### config.mk
export PLATFORM = ihp-sg13g2
export DESIGN_NAME = mem_port_arbiter
export DESIGN_NICKNAME = d
export VERILOG_FILES = /design/src/rtl/mem_port_arbiter.sv
export SDC_FILE = /design/constraint.sdc
export NUM_CORES = 1
export LEC_CHECK = 0
export BUFFER_PORTS_ARGS = -buffer_cell sg13g2_buf_1
export CORE_ASPECT_RATIO = 0.75
export CORE_MARGIN = 22
export CORE_UTILIZATION = 25
export CTS_CLUSTER_SIZE = 7
export DETAILED_ROUTE_END_ITERATION = 16
export GPL_ROUTABILITY_DRIVEN = 0
export PLACE_DENSITY = 0.52
export RECOVER_POWER = 100
export SLEW_MARGIN = 20
export SYNTH_ARGS = -nofsm -noshare
export SYNTH_HDL_FRONTEND = slang
export SYNTH_SLANG_ARGS = --single-unit
### constraint.sdc
create_clock -name clk -period 1.35 [get_ports clk]
set_clock_uncertainty 0.15 [all_clocks]
set_input_delay 0.135 -clock clk [delete_from_list [all_inputs] [get_ports clk]]
set_output_delay 0.135 -clock clk [all_outputs]
set_load 0.005 [all_outputs]
### src/rtl/mem_port_arbiter.sv
// Shares one memory port between fetch and data; data wins unless fetch has waited STARVE_LIM grants.
// Done pulse MEM_LAT+2 cycles after grant (1 cycle if out of range); requests wait while busy or halted.
module mem_port_arbiter #(
    parameter int ADDR_W     = 32,
    parameter int DATA_W     = 64,
    parameter int MEM_BYTES  = 524288,
    parameter int MEM_LAT    = 1,
    parameter int STARVE_LIM = 4
) (
    input  logic              clk,
    input  logic              reset,
    input  logic              halt,
    input  logic              if_req,
    input  logic [ADDR_W-1:0] if_addr,
    output logic              if_done,
    output logic [DATA_W-1:0] if_rdata,
    output logic              if_err,
    input  logic              d_req,
    input  logic              d_we,
    input  logic [ADDR_W-1:0] d_addr,
    input  logic [DATA_W-1:0] d_wdata,
    output logic              d_done,
    output logic [DATA_W-1:0] d_rdata,
    output logic              d_err,
    output logic              mem_en,
    output logic              mem_we,
    output logic [ADDR_W-1:0] mem_addr,
    output logic [DATA_W-1:0] mem_wdata,
    input  logic [DATA_W-1:0] mem_rdata,
    output logic              busy,
    output logic              owner
);

    localparam logic [1:0] S_IDLE  = 2'd0;
    localparam logic [1:0] S_ISSUE = 2'd1;
    localparam logic [1:0] S_WAIT  = 2'd2;
    localparam logic [1:0] S_DONE  = 2'd3;

    localparam int LAT_W = (MEM_LAT < 2) ? 1 : $clog2(MEM_LAT + 1);
    localparam int STV_W = $clog2(STARVE_LIM + 1);
    localparam logic [LAT_W-1:0]  LAT_MAX = LAT_W'(MEM_LAT);
    localparam logic [LAT_W-1:0]  LAT_ONE = LAT_W'(1);
    localparam logic [STV_W-1:0]  STV_MAX = STV_W'(STARVE_LIM);
    localparam logic [STV_W-1:0]  STV_ONE = STV_W'(1);
    localparam logic [ADDR_W:0]   MEM_LIM = (ADDR_W + 1)'(MEM_BYTES);
    localparam logic [ADDR_W:0]   WORD_B  = (ADDR_W + 1)'(8);

    logic [1:0]        state_q, state_d;
    logic [STV_W-1:0]  starve_q, starve_d;
    logic [LAT_W-1:0]  lat_q, lat_d;
    logic              owner_q, owner_d;
    logic              we_q, we_d;
    logic [ADDR_W-1:0] addr_q, addr_d;
    logic [DATA_W-1:0] wdata_q, wdata_d;
    logic [DATA_W-1:0] rdata_q, rdata_d;
    logic              err_q, err_d;

    logic              pick_d;
    logic [ADDR_W-1:0] sel_addr;
    logic              sel_oor;

    // Data wins a tie unless fetch has already been passed over STARVE_LIM times.
    assign pick_d   = d_req && !(if_req && (starve_q >= STV_MAX));
    assign sel_addr = pick_d ? d_addr : if_addr;
    assign sel_oor  = ({1'b0, sel_addr} + WORD_B) > MEM_LIM;

    always_comb begin
        state_d  = state_q;
        starve_d = starve_q;
        lat_d    = lat_q;
        owner_d  = owner_q;
        we_d     = we_q;
        addr_d   = addr_q;
        wdata_d  = wdata_q;
        rdata_d  = rdata_q;
        err_d    = err_q;
        case (state_q)
            S_IDLE: begin
                if (!if_req) starve_d = '0;
                if (!halt && (if_req || d_req)) begin
                    owner_d = pick_d;
                    addr_d  = sel_addr;
                    we_d    = pick_d && d_we;
                    wdata_d = pick_d ? d_wdata : '0;
                    rdata_d = '0;
                    if (!pick_d) starve_d = '0;
                    else if (if_req && (starve_q < STV_MAX)) starve_d = starve_q + STV_ONE;
                    if (sel_oor) begin
                        err_d   = 1'b1;
                        state_d = S_DONE;
                    end else begin
                        err_d   = 1'b0;
                        state_d = S_ISSUE;
                    end
                end
            end
            S_ISSUE: begin
                lat_d   = LAT_ONE;
                state_d = S_WAIT;
            end
            S_WAIT: begin
                if (lat_q == LAT_MAX) begin
                    rdata_d = we_q ? '0 : mem_rdata;
                    state_d = S_DONE;
                end else begin
                    lat_d = lat_q + LAT_ONE;
                end
            end
            default: state_d = S_IDLE;
        endcase
    end

    always_ff @(posedge clk or negedge reset) begin
        if (!reset) begin
            state_q  <= S_IDLE;
            starve_q <= '0;
            lat_q    <= '0;
            owner_q  <= 1'b0;
            we_q     <= 1'b0;
            addr_q   <= '0;
            wdata_q  <= '0;
            rdata_q  <= '0;
            err_q    <= 1'b0;
        end else begin
            state_q  <= state_d;
            starve_q <= starve_d;
            lat_q    <= lat_d;
            owner_q  <= owner_d;
            we_q     <= we_d;
            addr_q   <= addr_d;
            wdata_q  <= wdata_d;
            rdata_q  <= rdata_d;
            err_q    <= err_d;
        end
    end

    assign mem_en    = (state_q == S_ISSUE);
    assign mem_we    = mem_en && we_q;
    assign mem_addr  = mem_en ? addr_q : '0;
    assign mem_wdata = mem_en ? wdata_q : '0;
    assign busy      = (state_q != S_IDLE);
    assign owner     = owner_q;

    assign if_done  = (state_q == S_DONE) && !owner_q;
    assign d_done   = (state_q == S_DONE) && owner_q;
    assign if_rdata = if_done ? rdata_q : '0;
    assign if_err   = if_done && err_q;
    assign d_rdata  = d_done ? rdata_q : '0;
    assign d_err    = d_done && err_q;

endmodule

# After elaboration in Yosys (flattened, before gate mapping)
# Index checks and enable logic that the tools add are counted.
[op_classes] add_sub_neg=3 order_cmp=3 n_eq_ne=5 mux=21 n_reduce_logical=21
[ops] operator="$mux W64" n=7
[ops] operator="$pmux W64 S2" n=1
[ops] operator="$mux W32" n=2
[ops] operator="$add A32 B4 Y33 const B" n=1
[ops] operator="$gt A33 B20 Y1 const B" n=1
[ops] operator="$mux W3" n=4
[ops] operator="$logic_and A1 B1 Y1" n=10
[ops] operator="$mux W2" n=3
[ops] operator="$pmux W2 S3" n=1
[ops] operator="$reduce_bool A2 Y1" n=3
[ops] operator="$eq A2 B2 Y1 const B" n=2
[ops] operator="$ne A2 B2 Y1 const B" n=2
[ops] operator="$reduce_and A2 Y1" n=2
[ops] operator="$add A3 B1 Y3 const B" n=1
[ops] operator="$ge A3 B3 Y1 const B" n=1
[ops] operator="$logic_not A1 Y1" n=3
[ops] operator="$lt A3 B3 Y1 const B" n=1
[ops] operator="$reduce_and A3 Y1" n=1
[ops] operator="$eq A2 B1 Y1 const B" n=1
[ops] operator="$logic_not A2 Y1" n=1
[ops] operator="$mux W1" n=2
[ops] operator="$pmux W1 S2" n=1
[ops] operator="$add A1 B1 Y1 const B" n=1
[ops] operator="$logic_or A1 B1 Y1" n=1
[totals] ff_bits=169 input_bits=198 out_inout_bits=232 wordCells=62

# Logic depth before layout (Yosys ltp)
# Gate-level depths: netlist (run 1).
[depth] depth_word=10 ltp_mapped=10 depth_no_buf=7

# Least setup slack after synthesis (run 1)
# Ideal clock, no wire load.
[synth_path] kind="input to register" start="input if_req" end="register addr_q[4]" setup_ps=122 arrival_ps=934 required_time_ps=1078 slack_ps=144 stages=8 path_buffers=4 cell_sequence="buf_2 > nand2_1 > and2_1 > buf_4 > buf_8 > buf_4 > mux2_2 > mux2_1"
[synth_between] elab_chain_len=4 word_cells_on_any_way=7 cone_classes="1 x mux; 6 x reduce/logical"
[synth_lines] item="from (decl)" line="13" rtl="input logic if_req,"
[synth_lines] item="$logic_and A1 B1 Y1" line="63" rtl="assign pick_d = d_req && !(if_req && (starve_q >= STV_MAX));"
[synth_lines] item="$logic_not A1 Y1" line="63"
[synth_lines] item="$logic_and A1 B1 Y1" line="63"
[synth_lines] item="$mux W32" line="64" rtl="assign sel_addr = pick_d ? d_addr : if_addr;"
[synth_lines] item="to (signal assigned)" line="130" rtl="addr_q <= addr_d;"
[synth_lines] item="to (decl)" line="53" rtl="logic [ADDR_W-1:0] addr_q, addr_d;"
# Several ways; a longest one is shown, not always the timed one.
# A chain may end at the register's enable or synchronous reset.

# Final worst setup path (run 1)
[layout_path] start="register state_q[1]" end="output d_rdata[58]"
[layout_between] elab_chain_len=3
[layout_lines] item="from (decl)" line="48" rtl="logic [1:0] state_q, state_d;"
[layout_lines] item="from (signal assigned)" line="125" rtl="state_q <= state_d;"
[layout_lines] item="$eq A2 B2 Y1" line="145" rtl="assign d_done = (state_q == S_DONE) && owner_q;"
[layout_lines] item="$logic_and A1 B1 Y1" line="145"
[layout_lines] item="$mux W64" line="148" rtl="assign d_rdata = d_done ? rdata_q : '0;"
[layout_lines] item="to (decl)" line="23" rtl="output logic [DATA_W-1:0] d_rdata,"
# No other way between the ends.

==> impl_metrics.csv, run 1 <==
group,metric,value,unit
detailed_routing,metal4RoutedLength,614,um
sta,slew_headroom,89.86,%
placed_design,post_dp_cell_area,0.02096,mm2
floorplanning,die_w,339.1,um
critical_path,setup.worst_path.class,"flip-flop to primary output",
detailed_routing,drt_pass1_iterations,4,
worst_hold_path,min_path_cells,4,
sta,fin_ws,-67.33,ps
sta,finalMaxSlewViolations,0,
yosys,post-synth-top-area-cell,"sg13g2_dfrbpq_1",
global_route,globalRoute.totalOverflow,0,
detailed_routing,postRouteAntennaNets,0,
yosys,syn_nets,1223,
critical_path,worstRegToRegCells,11,
detailed_routing,vias,9932,
global_route,maximum_number_of_pins_on_one_net_before_global_route_repair,17,
sta,period_utilization,105.0,%
sta,min_period,1417,ps
yosys,yosysSeqAreaShare,50.69,%
yosys,postSynthRegisterBits,169,
floorplanning,floorplan.rows,58,
critical_path,critical_path.endpoint_type,"primary output",
critical_path,timing.critical_path.slowest_stage_cell,"sg13g2_dfrbpq_2",
clock_tree,clk_latency_worst_skew_pair,290,ps
detailed_routing,wl,58.42,mm
run,maxCapViolCount,0,
finish,layout-drive-gt1-share,23.71,%
critical_path,timing.critical_path.slowest_cell_delay,220,ps
global_route,first_pass_grt_wire_length,82.76,mm
status,violations,"fanout limit, setup timing",
power_and_ir_drop,p_int,19130,uW
sta,final-setup-viol-count,203,
critical_path,crit_fanout,8,
clock_tree,clockRootBuffer,"sg13g2_buf_16",
clock_tree,cts_tree,"built",
finish,antennaDiodeCount,0,
yosys,ys_warn_count,1,
status,outcome,"finished, violations left",
floorplanning,ios,430,
power_and_ir_drop,p_switching,5874,uW
clock_tree,cts-htree-levels,5,
floorplanning,design.die.area,0.09000,mm2
placed_design,numPlacedInstances,1602,
detailed_routing,post-route-drc-count,0,
placed_design,place_hpwl,45.03,mm
floorplanning,start_util,25.28,%
detailed_routing,avgViaCountPerCell,5.389,
floorplanning,dieHeight,265.4,um
sta,fmaxAchievable,0.7056,GHz
detailed_routing,wl_metal2,28.36,mm
detailed_routing,detail_route.iter0.violations,399,
clock_tree,cts_num_sinks,169,
power_and_ir_drop,p_per_area,887.2,mW/mm2
sta,fin_tns_setup,-4369,ps
power_and_ir_drop,power.switching_fraction,23.49,%
yosys,synthesis.instances,1025,
power_and_ir_drop,leakage,2.566,uW
floorplanning,core_outline_area,0.06461,mm2
sta,grt_setup_unrepaired,"true",
clock_tree,numCtsBuffers,49,
power_and_ir_drop,seq_power_share,39.1,%
clock_tree,clk_pin_slew_worst_paths,20,ps
critical_path,worst-endpoint-arrival,1130,ps
critical_path,crit_path_frequent_cell,"sg13g2_buf_8",
power_and_ir_drop,ir_drop,0.04884,V
sta,fanout_violations,1,
finish,stdcell_count,1843,
critical_path,timing.critical_path.required,1070,ps
finish,combined_area_of_the_multi_input_logic_cells,0.007268,mm2
yosys,synth_top_area_share,50.69,%
sta,tightest_slew,254.2,ps
power_and_ir_drop,p_comb_share,31.6,%
sta,final-hold-violation-count,0,
yosys,syn-cell-area,0.01633,mm2
power_and_ir_drop,clock_power_share,29.2,%
finish,layout-area-overhead-vs-synth,72.57,%
yosys,synthTopCellsByArea,"sg13g2_dfrbpq_1, sg13g2_and2_1, sg13g2_nand2_1",
detailed_routing,detail_route.wl_per_cell,31.70,um
worst_hold_path,hold_path.class,"primary input to flip-flop",
clock_tree,max-clock-path-buffers,3,
critical_path,worstPathCellList,"and3_2 -> buf_8 -> buf_16 -> buf_8 -> and2_1 -> buf_2",
detailed_routing,metal3RoutedLength,29.45,mm
placed_design,portBuffers,429,
global_route,groute.usage.overall,8.176,%
finish,design.final.nets,2034,
critical_path,startpoint_type,"flip-flop",
finish,area.sequential,0.008285,mm2
yosys,syn-mean-instance-area,15.93,um2
floorplanning,taps,0,
yosys,synth_cell_type_count,30,
finish,layout.cell_area.non_filler,0.02819,mm2
global_route,grt_antenna_before_repair,0,
global_route,first_global_vias,10730,
finish,fillCellCount,3843,
==> cell usage after synthesis, drive strengths merged <==
library cell	instances
nand2	269
and2	230
dfrbpq	169
o21ai	135
buf	81
mux2	63
nand4	16
a21oi	9
nor2	9
nor3	7
and4	6
inv	6
nor4	6
a221oi	3
a22oi	3
a21o	2
nand2b	2
or2	2
or3	2
and3	1
nand3	1
nor2b	1
xnor2	1
xor2	1
==> metrics by stage <==
step	hold WS, ps	utilization [%]	total power (uW)	worst slack (ps)
2_1_floorplan	82.01	-	12340	144.3
3_3_place_gp	120.2	32.42	14880	-144.4
3_5_place_dp	124.6	32.44	14940	-165.4
4_1_cts	1.288	41.72	23780	-77.60
5_1_grt	10.29	43.62	26130	-142.0
6_report	29.97	43.62	25010	-67.33
==> sequential cells by signal, indices dropped and copies added (netlist names) <==
register / flops
we_q: 1
wdata_q: 64
state_q: 2
owner: 1
err_q: 1
rdata_q: 64
lat_q: 1
addr_q: 32
starve_q: 3
==> critical path: cells and delay by family, from the launching register on <==
family,cells,cell delay (ps)
simple gates,2,270
buf+inv,4,340
flops,1,220
==> timing repair <==
action                                 CTS  global route
cloned                                   0             0
hold buffers                           156             0
setup buffers                           13            20
setup endpoints to repair              253           359
resized for setup                      258           182
pin swaps                                6            10
endpoints found under the hold margin  149             0
==> metal layers <==
metal,track usage (%),vias up,part of all wire (%)
Metal1,-,5128,-
Metal4,0,0,1.1
Metal5,0,-,0
Metal3,15.01,139,50
Metal2,17.95,4665,49
==> cell type report <==
class | count | area share (%)
Timing Repair Buffer | 841 | 36.63
Sequential cell | 169 | 29.39
Multi-Input combinational cell | 769 | 25.79
Clock buffer | 49 | 7.885
Clock inverter | 9 | 0.1738
Inverter | 6 | 0.1287
==> logic make-up after synthesis <==
kind of cell / Yosys count / share of synthesized area [%]
buffers and inverters: 87 / 5.277
AND/OR/NAND/NOR: 552 / 28.23
AO/OA/AOI/OAI: 152 / 8.620
multiplexers: 63 / 7.010
flip-flops: 169 / 50.69
XOR/XNOR: 2 / 0.1777
==> cell usage in the layout, fill, tap and decap left out, types with 2 or more instances in the layout <==
cell type / netlist / routed
sg13g2_a21o_1: 2 / 2
sg13g2_a21oi_1: 9 / 8
sg13g2_a221oi_1: 3 / 3
sg13g2_a22oi_1: 3 / 3
sg13g2_and2_1: 230 / 219
sg13g2_and2_2: 0 / 11
sg13g2_and4_1: 5 / 5
sg13g2_buf_1: 33 / 327
sg13g2_buf_16: 0 / 74
sg13g2_buf_2: 23 / 227
sg13g2_buf_4: 23 / 31
sg13g2_buf_8: 2 / 74
sg13g2_dfrbpq_1: 169 / 166
sg13g2_dfrbpq_2: 0 / 3
sg13g2_dlygate4sd3_1: 0 / 157
sg13g2_inv_1: 6 / 13
sg13g2_inv_2: 0 / 2
sg13g2_mux2_1: 62 / 62
sg13g2_nand2_1: 269 / 267
sg13g2_nand2_2: 0 / 2
sg13g2_nand2b_1: 2 / 2
sg13g2_nand4_1: 16 / 16
sg13g2_nor2_1: 9 / 7
sg13g2_nor2_2: 0 / 2
sg13g2_nor3_1: 7 / 4
sg13g2_nor3_2: 0 / 3
sg13g2_nor4_1: 4 / 3
sg13g2_nor4_2: 2 / 3
sg13g2_o21ai_1: 135 / 135
sg13g2_or2_1: 2 / 2
sg13g2_or3_1: 2 / 2
==> final timing paths <==
| path | startpoint | end | slack, ps |
|---|---|---|---|
| max in group asynchronous | reset | rdata_q[57]$_DFFE_PN0P_ | -10 |
| worst min-delay path | d_req | owner$_DFFE_PN0P_ | 30 |
| min in group asynchronous | reset | rdata_q[18]$_DFFE_PN0P_ | 220 |
| worst max register to register | state_q[1]$_DFFE_PN0P_ | rdata_q[2]$_DFFE_PN0P_ | -40 |
| worst max-delay path | state_q[1]$_DFFE_PN0P_ | d_rdata[58] | -70 |
| worst min register to register | wdata_q[24]$_DFFE_PN0P_ | wdata_q[24]$_DFFE_PN0P_ | 130 |
==> power groups by stage <==
stage / clock network, uW / registers [uW] / logic [uW]
after floorplan: 0 / 9510 / 2830
after global placement: 0 / 9830 / 5050
after detailed placement: 0 / 9830 / 5120
after CTS: 7420 / 9810 / 6560
after global routing: 7640 / 9940 / 8550
final: 7310 / 9790 / 7910
(Power assumes the default switching activity.)
==> run 2, diff against run 1 <==
Settings changed: ABC_CLOCK_PERIOD_IN_PS set to 1350, SETUP_SLACK_MARGIN set to 0.5.
==> impl_metrics.csv, run 2 (synthesis gave the netlist of run 1 again) <==
group,metric,value,unit
power_and_ir_drop,power.switching_fraction,23.28,%
finish,fillCellCount,3570,
sta,grt_setup_unrepaired,"true",
critical_path,worstPathCellList,"and3_2 -> buf_8 -> buf_2 -> and2_1 -> buf_1",
finish,top_regs,"rdata_q (64), wdata_q (64), addr_q (32)",
critical_path,worst-endpoint-arrival,1140,ps
power_and_ir_drop,p_switching,6403,uW
placed_design,place_hpwl,42.16,mm
global_route,globalRoute.totalOverflow,0,
clock_tree,cts_tree,"built",
placed_design,portBuffers,429,
sta,hold_ws,48.35,ps
detailed_routing,post-route-drc-count,0,
finish,antennaDiodeCount,0,
worst_hold_path,min_from,"if_addr[29]",
sta,fin_ws,-78.24,ps
detailed_routing,drt_pass1_iterations,4,
global_route,first_pass_grt_wire_length,79.78,mm
detailed_routing,avgViaCountPerCell,5.263,
sta,slew_headroom,88.62,%
clock_tree,cts_num_sinks,169,
detailed_routing,detail_route.wl_per_cell,30.07,um
clock_tree,clockRootBuffer,"sg13g2_buf_16",
run,maxCapViolCount,0,
floorplanning,die_w,339.1,um
clock_tree,numCtsBuffers,49,
sta,tightest_slew,285.3,ps
worst_hold_path,hold_path.class,"primary input to flip-flop",
floorplanning,dieHeight,265.4,um
finish,stdcell_count,1873,
power_and_ir_drop,p_comb_share,37.8,%
sta,final-setup-viol-count,175,
critical_path,timing.critical_path.slowest_stage_cell,"sg13g2_dfrbpq_2",
finish,finish.utilization,48.63,%
critical_path,slack_of_the_worst_reg_to_reg_path,-20,ps
critical_path,critical_path.reg2reg.startpoint,"state_q[1]$_DFFE_PN0P_",
finish,final_common_cell,"sg13g2_buf_1",
global_route,maximum_number_of_pins_on_one_net_before_global_route_repair,17,
finish,layout-drive-gt1-share,31.45,%
floorplanning,taps,0,
critical_path,startpoint_type,"flip-flop",
global_route,groute.usage.overall,7.810,%
floorplanning,start_util,25.28,%
floorplanning,floorplan.rows,58,
global_route,grt_antenna_before_repair,0,
critical_path,worstReg2RegEnd,"addr_q[12]$_DFFE_PN0P_",
detailed_routing,vias,9858,
detailed_routing,wl,56.32,mm
sta,final-hold-violation-count,0,
power_and_ir_drop,clock_power_share,26.5,%
critical_path,crit_fanout,8,
floorplanning,core_outline_area,0.06461,mm2
power_and_ir_drop,p_int,21090,uW
worst_hold_path,timing.hold.worst_endpoint,"addr_q[29]$_DFFE_PN0P_",
status,outcome,"finished, violations left",
sta,fmaxAchievable,0.7002,GHz
critical_path,timing.critical_path.required,1070,ps
critical_path,critical_path_buf_inv_count,3,
power_and_ir_drop,p_per_area,875.2,mW/mm2
critical_path,critical_path.endpoint_type,"primary output",
clock_tree,clk_latency_worst_skew_pair,310,ps
finish,design.final.nets,2063,
status,violations,"fanout limit, setup timing",
power_and_ir_drop,leakage,2.457,uW
global_route,first_global_vias,10750,
clock_tree,cts-htree-levels,5,
floorplanning,design.die.area,0.09000,mm2
worst_hold_path,min_path_cells,3,
floorplanning,ios,430,
power_and_ir_drop,seq_power_share,35.7,%
critical_path,cpLargestDelayFamily,"buffers and inverters",
sta,finalMaxSlewViolations,0,
detailed_routing,detail_route.iter0.violations,376,
critical_path,setup.worst_path.class,"flip-flop to primary output",
power_and_ir_drop,ir_drop,0.02201,V
sta,min_period,1428,ps
placed_design,numPlacedInstances,1560,
clock_tree,max-clock-path-buffers,3,
finish,most_frequent_cells_in_the_layout,"sg13g2_buf_1, sg13g2_and2_1, sg13g2_buf_2, sg13g2_dlygate4sd3_1, sg13g2_dfrbpq_1",
clock_tree,clk_pin_slew_worst_paths,20,ps
critical_path,worstRegToRegCells,10,
critical_path,timing.critical_path.slowest_cell_delay,200,ps
finish,layout-area-overhead-vs-synth,92.38,%
sta,fanout_violations,1,
sta,period_utilization,105.8,%
detailed_routing,postRouteAntennaNets,0,
==> run 2: cell count changes in the layout (fill, tap and decap cells not counted), moves of 3 or more <==
cell	previous run	this run
sg13g2_nand2_1	267	122
sg13g2_nand2_2	2	147
sg13g2_buf_16	74	137
sg13g2_buf_2	227	193
sg13g2_dlygate4sd3_1	157	187
sg13g2_buf_4	31	4
sg13g2_buf_1	327	322
sg13g2_buf_8	74	77
==> run 2: area by class of cell <==
type	instances	area (um2)	share of cell area [%]
Multi-Input combinational cell	769	7793	24.80
Inverter	6	63.50	0.2021
Sequential cell	169	8286	26.37
Clock buffer	50	2230	7.097
Clock inverter	9	48.99	0.1559
Timing Repair Buffer	870	13000	41.37
==> run 2: timing repair <==
item,CTS,global route
hold endpoints to repair,158,6
setup buffers,20,47
gates resized for setup,288,277
hold buffers,180,7
pin swaps,13,105
endpoints found under the setup margin,400,401
==> run 2: worst max path at each step <==
stage | from | endpoint | slack (ps) | depth (start not counted)
finish | state_q[1]$_DFFE_PN0P_ | d_rdata[24] | -80 | 5
global route | state_q[1]$_DFFE_PN0P_ | d_rdata[46] | -260 | 6
CTS | state_q[1]$_DFFE_PN0P_ | d_rdata[48] | -100 | 6
detailed placement | d_addr[13] | err_q$_DFFE_PN0P_ | -140 | 7
global placement | d_addr[16] | err_q$_DFFE_PN0P_ | -90 | 7
floorplan | if_addr[16] | err_q$_DFFE_PN0P_ | 180 | 6
==> run 2: per-stage QoR <==
step / TNS, ps / power (uW) / setup WS [ps] / area (um2)
2_1_floorplan: 0 / 14420 / 179.2 / 18580
3_3_place_gp: -185.0 / 15260 / -93.27 / 21270
3_5_place_dp: -728.2 / 15310 / -135.4 / 21300
4_1_cts: -14370 / 24520 / -103.5 / 28090
5_1_grt: -52000 / 28660 / -261.0 / 31420
6_report: -5887 / 27500 / -78.24 / 31420
==> run 2: worst reg2reg max path, delay by kind of cell, from the launching register on <==
kind	cells	stage delay (ps)
flops	1	200
buf+inv	7	610
simple gates	2	160
mux	1	140
==> run 2: power groups by stage <==
stage	combinational, uW	clock, uW	sequential [uW]
global placement	5410	0	9850
detailed placement	5480	0	9840
CTS	7320	7400	9790
global route	11100	7650	9950
finish	10400	7300	9810
floorplan	4860	0	9560
==> run 2: metal layers <==
layer	GRT usage [%]	routed length [um]	vias up
Metal4	0.05298	471	4
Metal3	14.08	26930	98
Metal1	-	-	5182
Metal5	0	177	-
Metal2	17.43	28740	4574
==> run 3, diff against run 2 <==
Settings changed: RECOVER_POWER 100 to not set, SETUP_SLACK_MARGIN 0.5 to 0.02, SKIP_CTS_REPAIR_TIMING set to 1.
==> impl_metrics.csv, run 3 (synthesis gave the netlist of run 1 again) <==
group,metric,value,unit
sta,grt_setup_unrepaired,"true",
detailed_routing,post-route-drc-count,0,
critical_path,worst-endpoint-arrival,1130,ps
critical_path,slack_of_the_worst_reg_to_reg_path,90,ps
sta,hold_ws,7.287,ps
floorplanning,design.die.area,0.09000,mm2
global_route,first_global_vias,9911,
clock_tree,clk_latency_worst_skew_pair,290,ps
sta,final-hold-violation-count,0,
detailed_routing,detail_route.iter0.violations,402,
critical_path,crit_fanout,8,
floorplanning,start_util,25.28,%
finish,most_frequent_cells_in_the_layout,"sg13g2_buf_1, sg13g2_nand2_1, sg13g2_and2_1, sg13g2_buf_2, sg13g2_dfrbpq_1",
sta,period_utilization,104.8,%
floorplanning,core_outline_area,0.06461,mm2
sta,fin_ws,-64.91,ps
placed_design,dpl_worst_slack,-165.4,ps
finish,combined_area_of_the_multi_input_logic_cells,0.007239,mm2
status,outcome,"finished, violations left",
global_route,first_pass_grt_wire_length,75.97,mm
clock_tree,cts_tree,"built",
finish,layout.cell_area.non_filler,0.02736,mm2
worst_hold_path,timing.hold.worst_endpoint,"addr_q[8]$_DFFE_PN0P_",
worst_hold_path,min_from,"if_addr[8]",
finish,final_common_cell,"sg13g2_buf_1",
detailed_routing,drt_pass1_iterations,4,
global_route,grt_antenna_before_repair,0,
clock_tree,cts_num_sinks,169,
detailed_routing,vias,9769,
global_route,globalRoute.totalOverflow,0,
clock_tree,cts-htree-levels,5,
clock_tree,clk_pin_slew_worst_paths,20,ps
clock_tree,max-clock-path-buffers,3,
power_and_ir_drop,p_per_area,882.8,mW/mm2
detailed_routing,postRouteAntennaNets,0,
floorplanning,dieHeight,265.4,um
placed_design,place_hpwl,45.03,mm
finish,design.final.nets,2011,
sta,min_period,1415,ps
worst_hold_path,min_path_cells,3,
finish,layout-drive-gt1-share,21.59,%
detailed_routing,wl,57.43,mm
placed_design,post_dp_cell_area,0.02096,mm2
floorplanning,ios,430,
sta,fmaxAchievable,0.7068,GHz
status,violations,"fanout limit, setup timing",
worst_hold_path,hold_path.class,"primary input to flip-flop",
detailed_routing,avgViaCountPerCell,5.368,
finish,area.sequential,0.008283,mm2
global_route,maximum_number_of_pins_on_one_net_before_global_route_repair,17,
floorplanning,die_w,339.1,um
critical_path,startpoint_type,"flip-flop",
floorplanning,floorplan.rows,58,
sta,tightest_slew,251.8,ps
power_and_ir_drop,ir_drop,0.01793,V
floorplanning,taps,0,
finish,fillCellCount,3902,
sta,finalMaxSlewViolations,0,
sta,final-setup-viol-count,177,
critical_path,setup.worst_path.class,"flip-flop to primary output",
placed_design,portBuffers,429,
critical_path,timing.critical_path.required,1070,ps
global_route,groute.usage.overall,7.562,%
clock_tree,clockRootBuffer,"sg13g2_buf_16",
critical_path,critical_path.endpoint_type,"primary output",
critical_path,worstReg2RegEnd,"rdata_q[58]$_DFFE_PN0P_",
clock_tree,numCtsBuffers,49,
detailed_routing,detail_route.wl_per_cell,31.55,um
critical_path,critical_path.reg2reg.startpoint,"state_q[1]$_DFFE_PN0P_",
finish,top_regs,"rdata_q (64), wdata_q (64), addr_q (32)",
run,maxCapViolCount,0,
finish,layout-area-overhead-vs-synth,67.54,%
finish,antennaDiodeCount,0,
power_and_ir_drop,leakage,2.596,uW
critical_path,worstRegToRegCells,9,
sta,fanout_violations,1,
sta,slew_headroom,89.96,%
run 3: changes by cell type in the layout (fill, tap and decap cells not counted), sizes merged:
cell / before / now
dlygate4sd3: 187 / 142
buf: 733 / 725
run 3: through the flow:
| stage | util (%) | TNS [ps] | std cells | total power, uW |
|---|---|---|---|---|
| after global routing | 42.35 | -24810 | 1820 | 25260 |
| after global placement | 32.42 | -3731 | 1600 | 14880 |
| after floorplan | - | 0 | 1025 | 12340 |
| after detailed placement | 32.44 | -4508 | 1602 | 14940 |
| after CTS | 35.96 | -37300 | 1660 | 22340 |
| final | 42.35 | -4254 | 1820 | 24160 |
run 3: area by class of cell:
| class | count | area share (%) |
|---|---|---|
| Clock buffer | 49 | 8.122 |
| Clock inverter | 9 | 0.1790 |
| Inverter | 6 | 0.1193 |
| Multi-Input combinational cell | 769 | 26.46 |
| Sequential cell | 169 | 30.27 |
| Timing Repair Buffer | 818 | 34.86 |
run 3: how the worst max path moves through the flow:
| stage | slack (ps) | endpoint | cells after the start | startpoint |
|---|---|---|---|---|
| global route | -170 | mem_wdata[24] | 6 | state_q[0]$_DFFE_PN0P_ |
| CTS | -320 | mem_addr[26] | 5 | state_q[0]$_DFFE_PN0P_ |
| floorplan | 140 | addr_q[4]$_DFFE_PN0P_ | 8 | if_req |
| global placement | -140 | err_q$_DFFE_PN0P_ | 9 | if_addr[5] |
| detailed placement | -170 | state_q[1]$_DFFE_PN0P_ | 9 | if_addr[5] |
| finish | -60 | d_rdata[61] | 6 | state_q[0]$_DFFE_PN0P_ |
run 3: routing by layer:
| layer | global-route usage [%] | wire length [um] | up-vias |
|---|---|---|---|
| Metal4 | 0 | 617 | 2 |
| Metal3 | 14.77 | 29250 | 110 |
| Metal1 | - | - | 5067 |
| Metal2 | 15.46 | 27550 | 4590 |
| Metal5 | 0 | 11 | - |
run 3: power by group:
group	switching (uW)	internal, uW
sequential	687	9090
combinational	2980	4070
clock	2040	5280
run 3: critical path, stage by stage (launching register included):
cell and delay [ps]:
sg13g2_dfrbpq_2 210, sg13g2_and3_2 170, sg13g2_buf_8 100, sg13g2_buf_16 80, sg13g2_buf_16 70, sg13g2_and2_1 100
sg13g2_buf_1 110
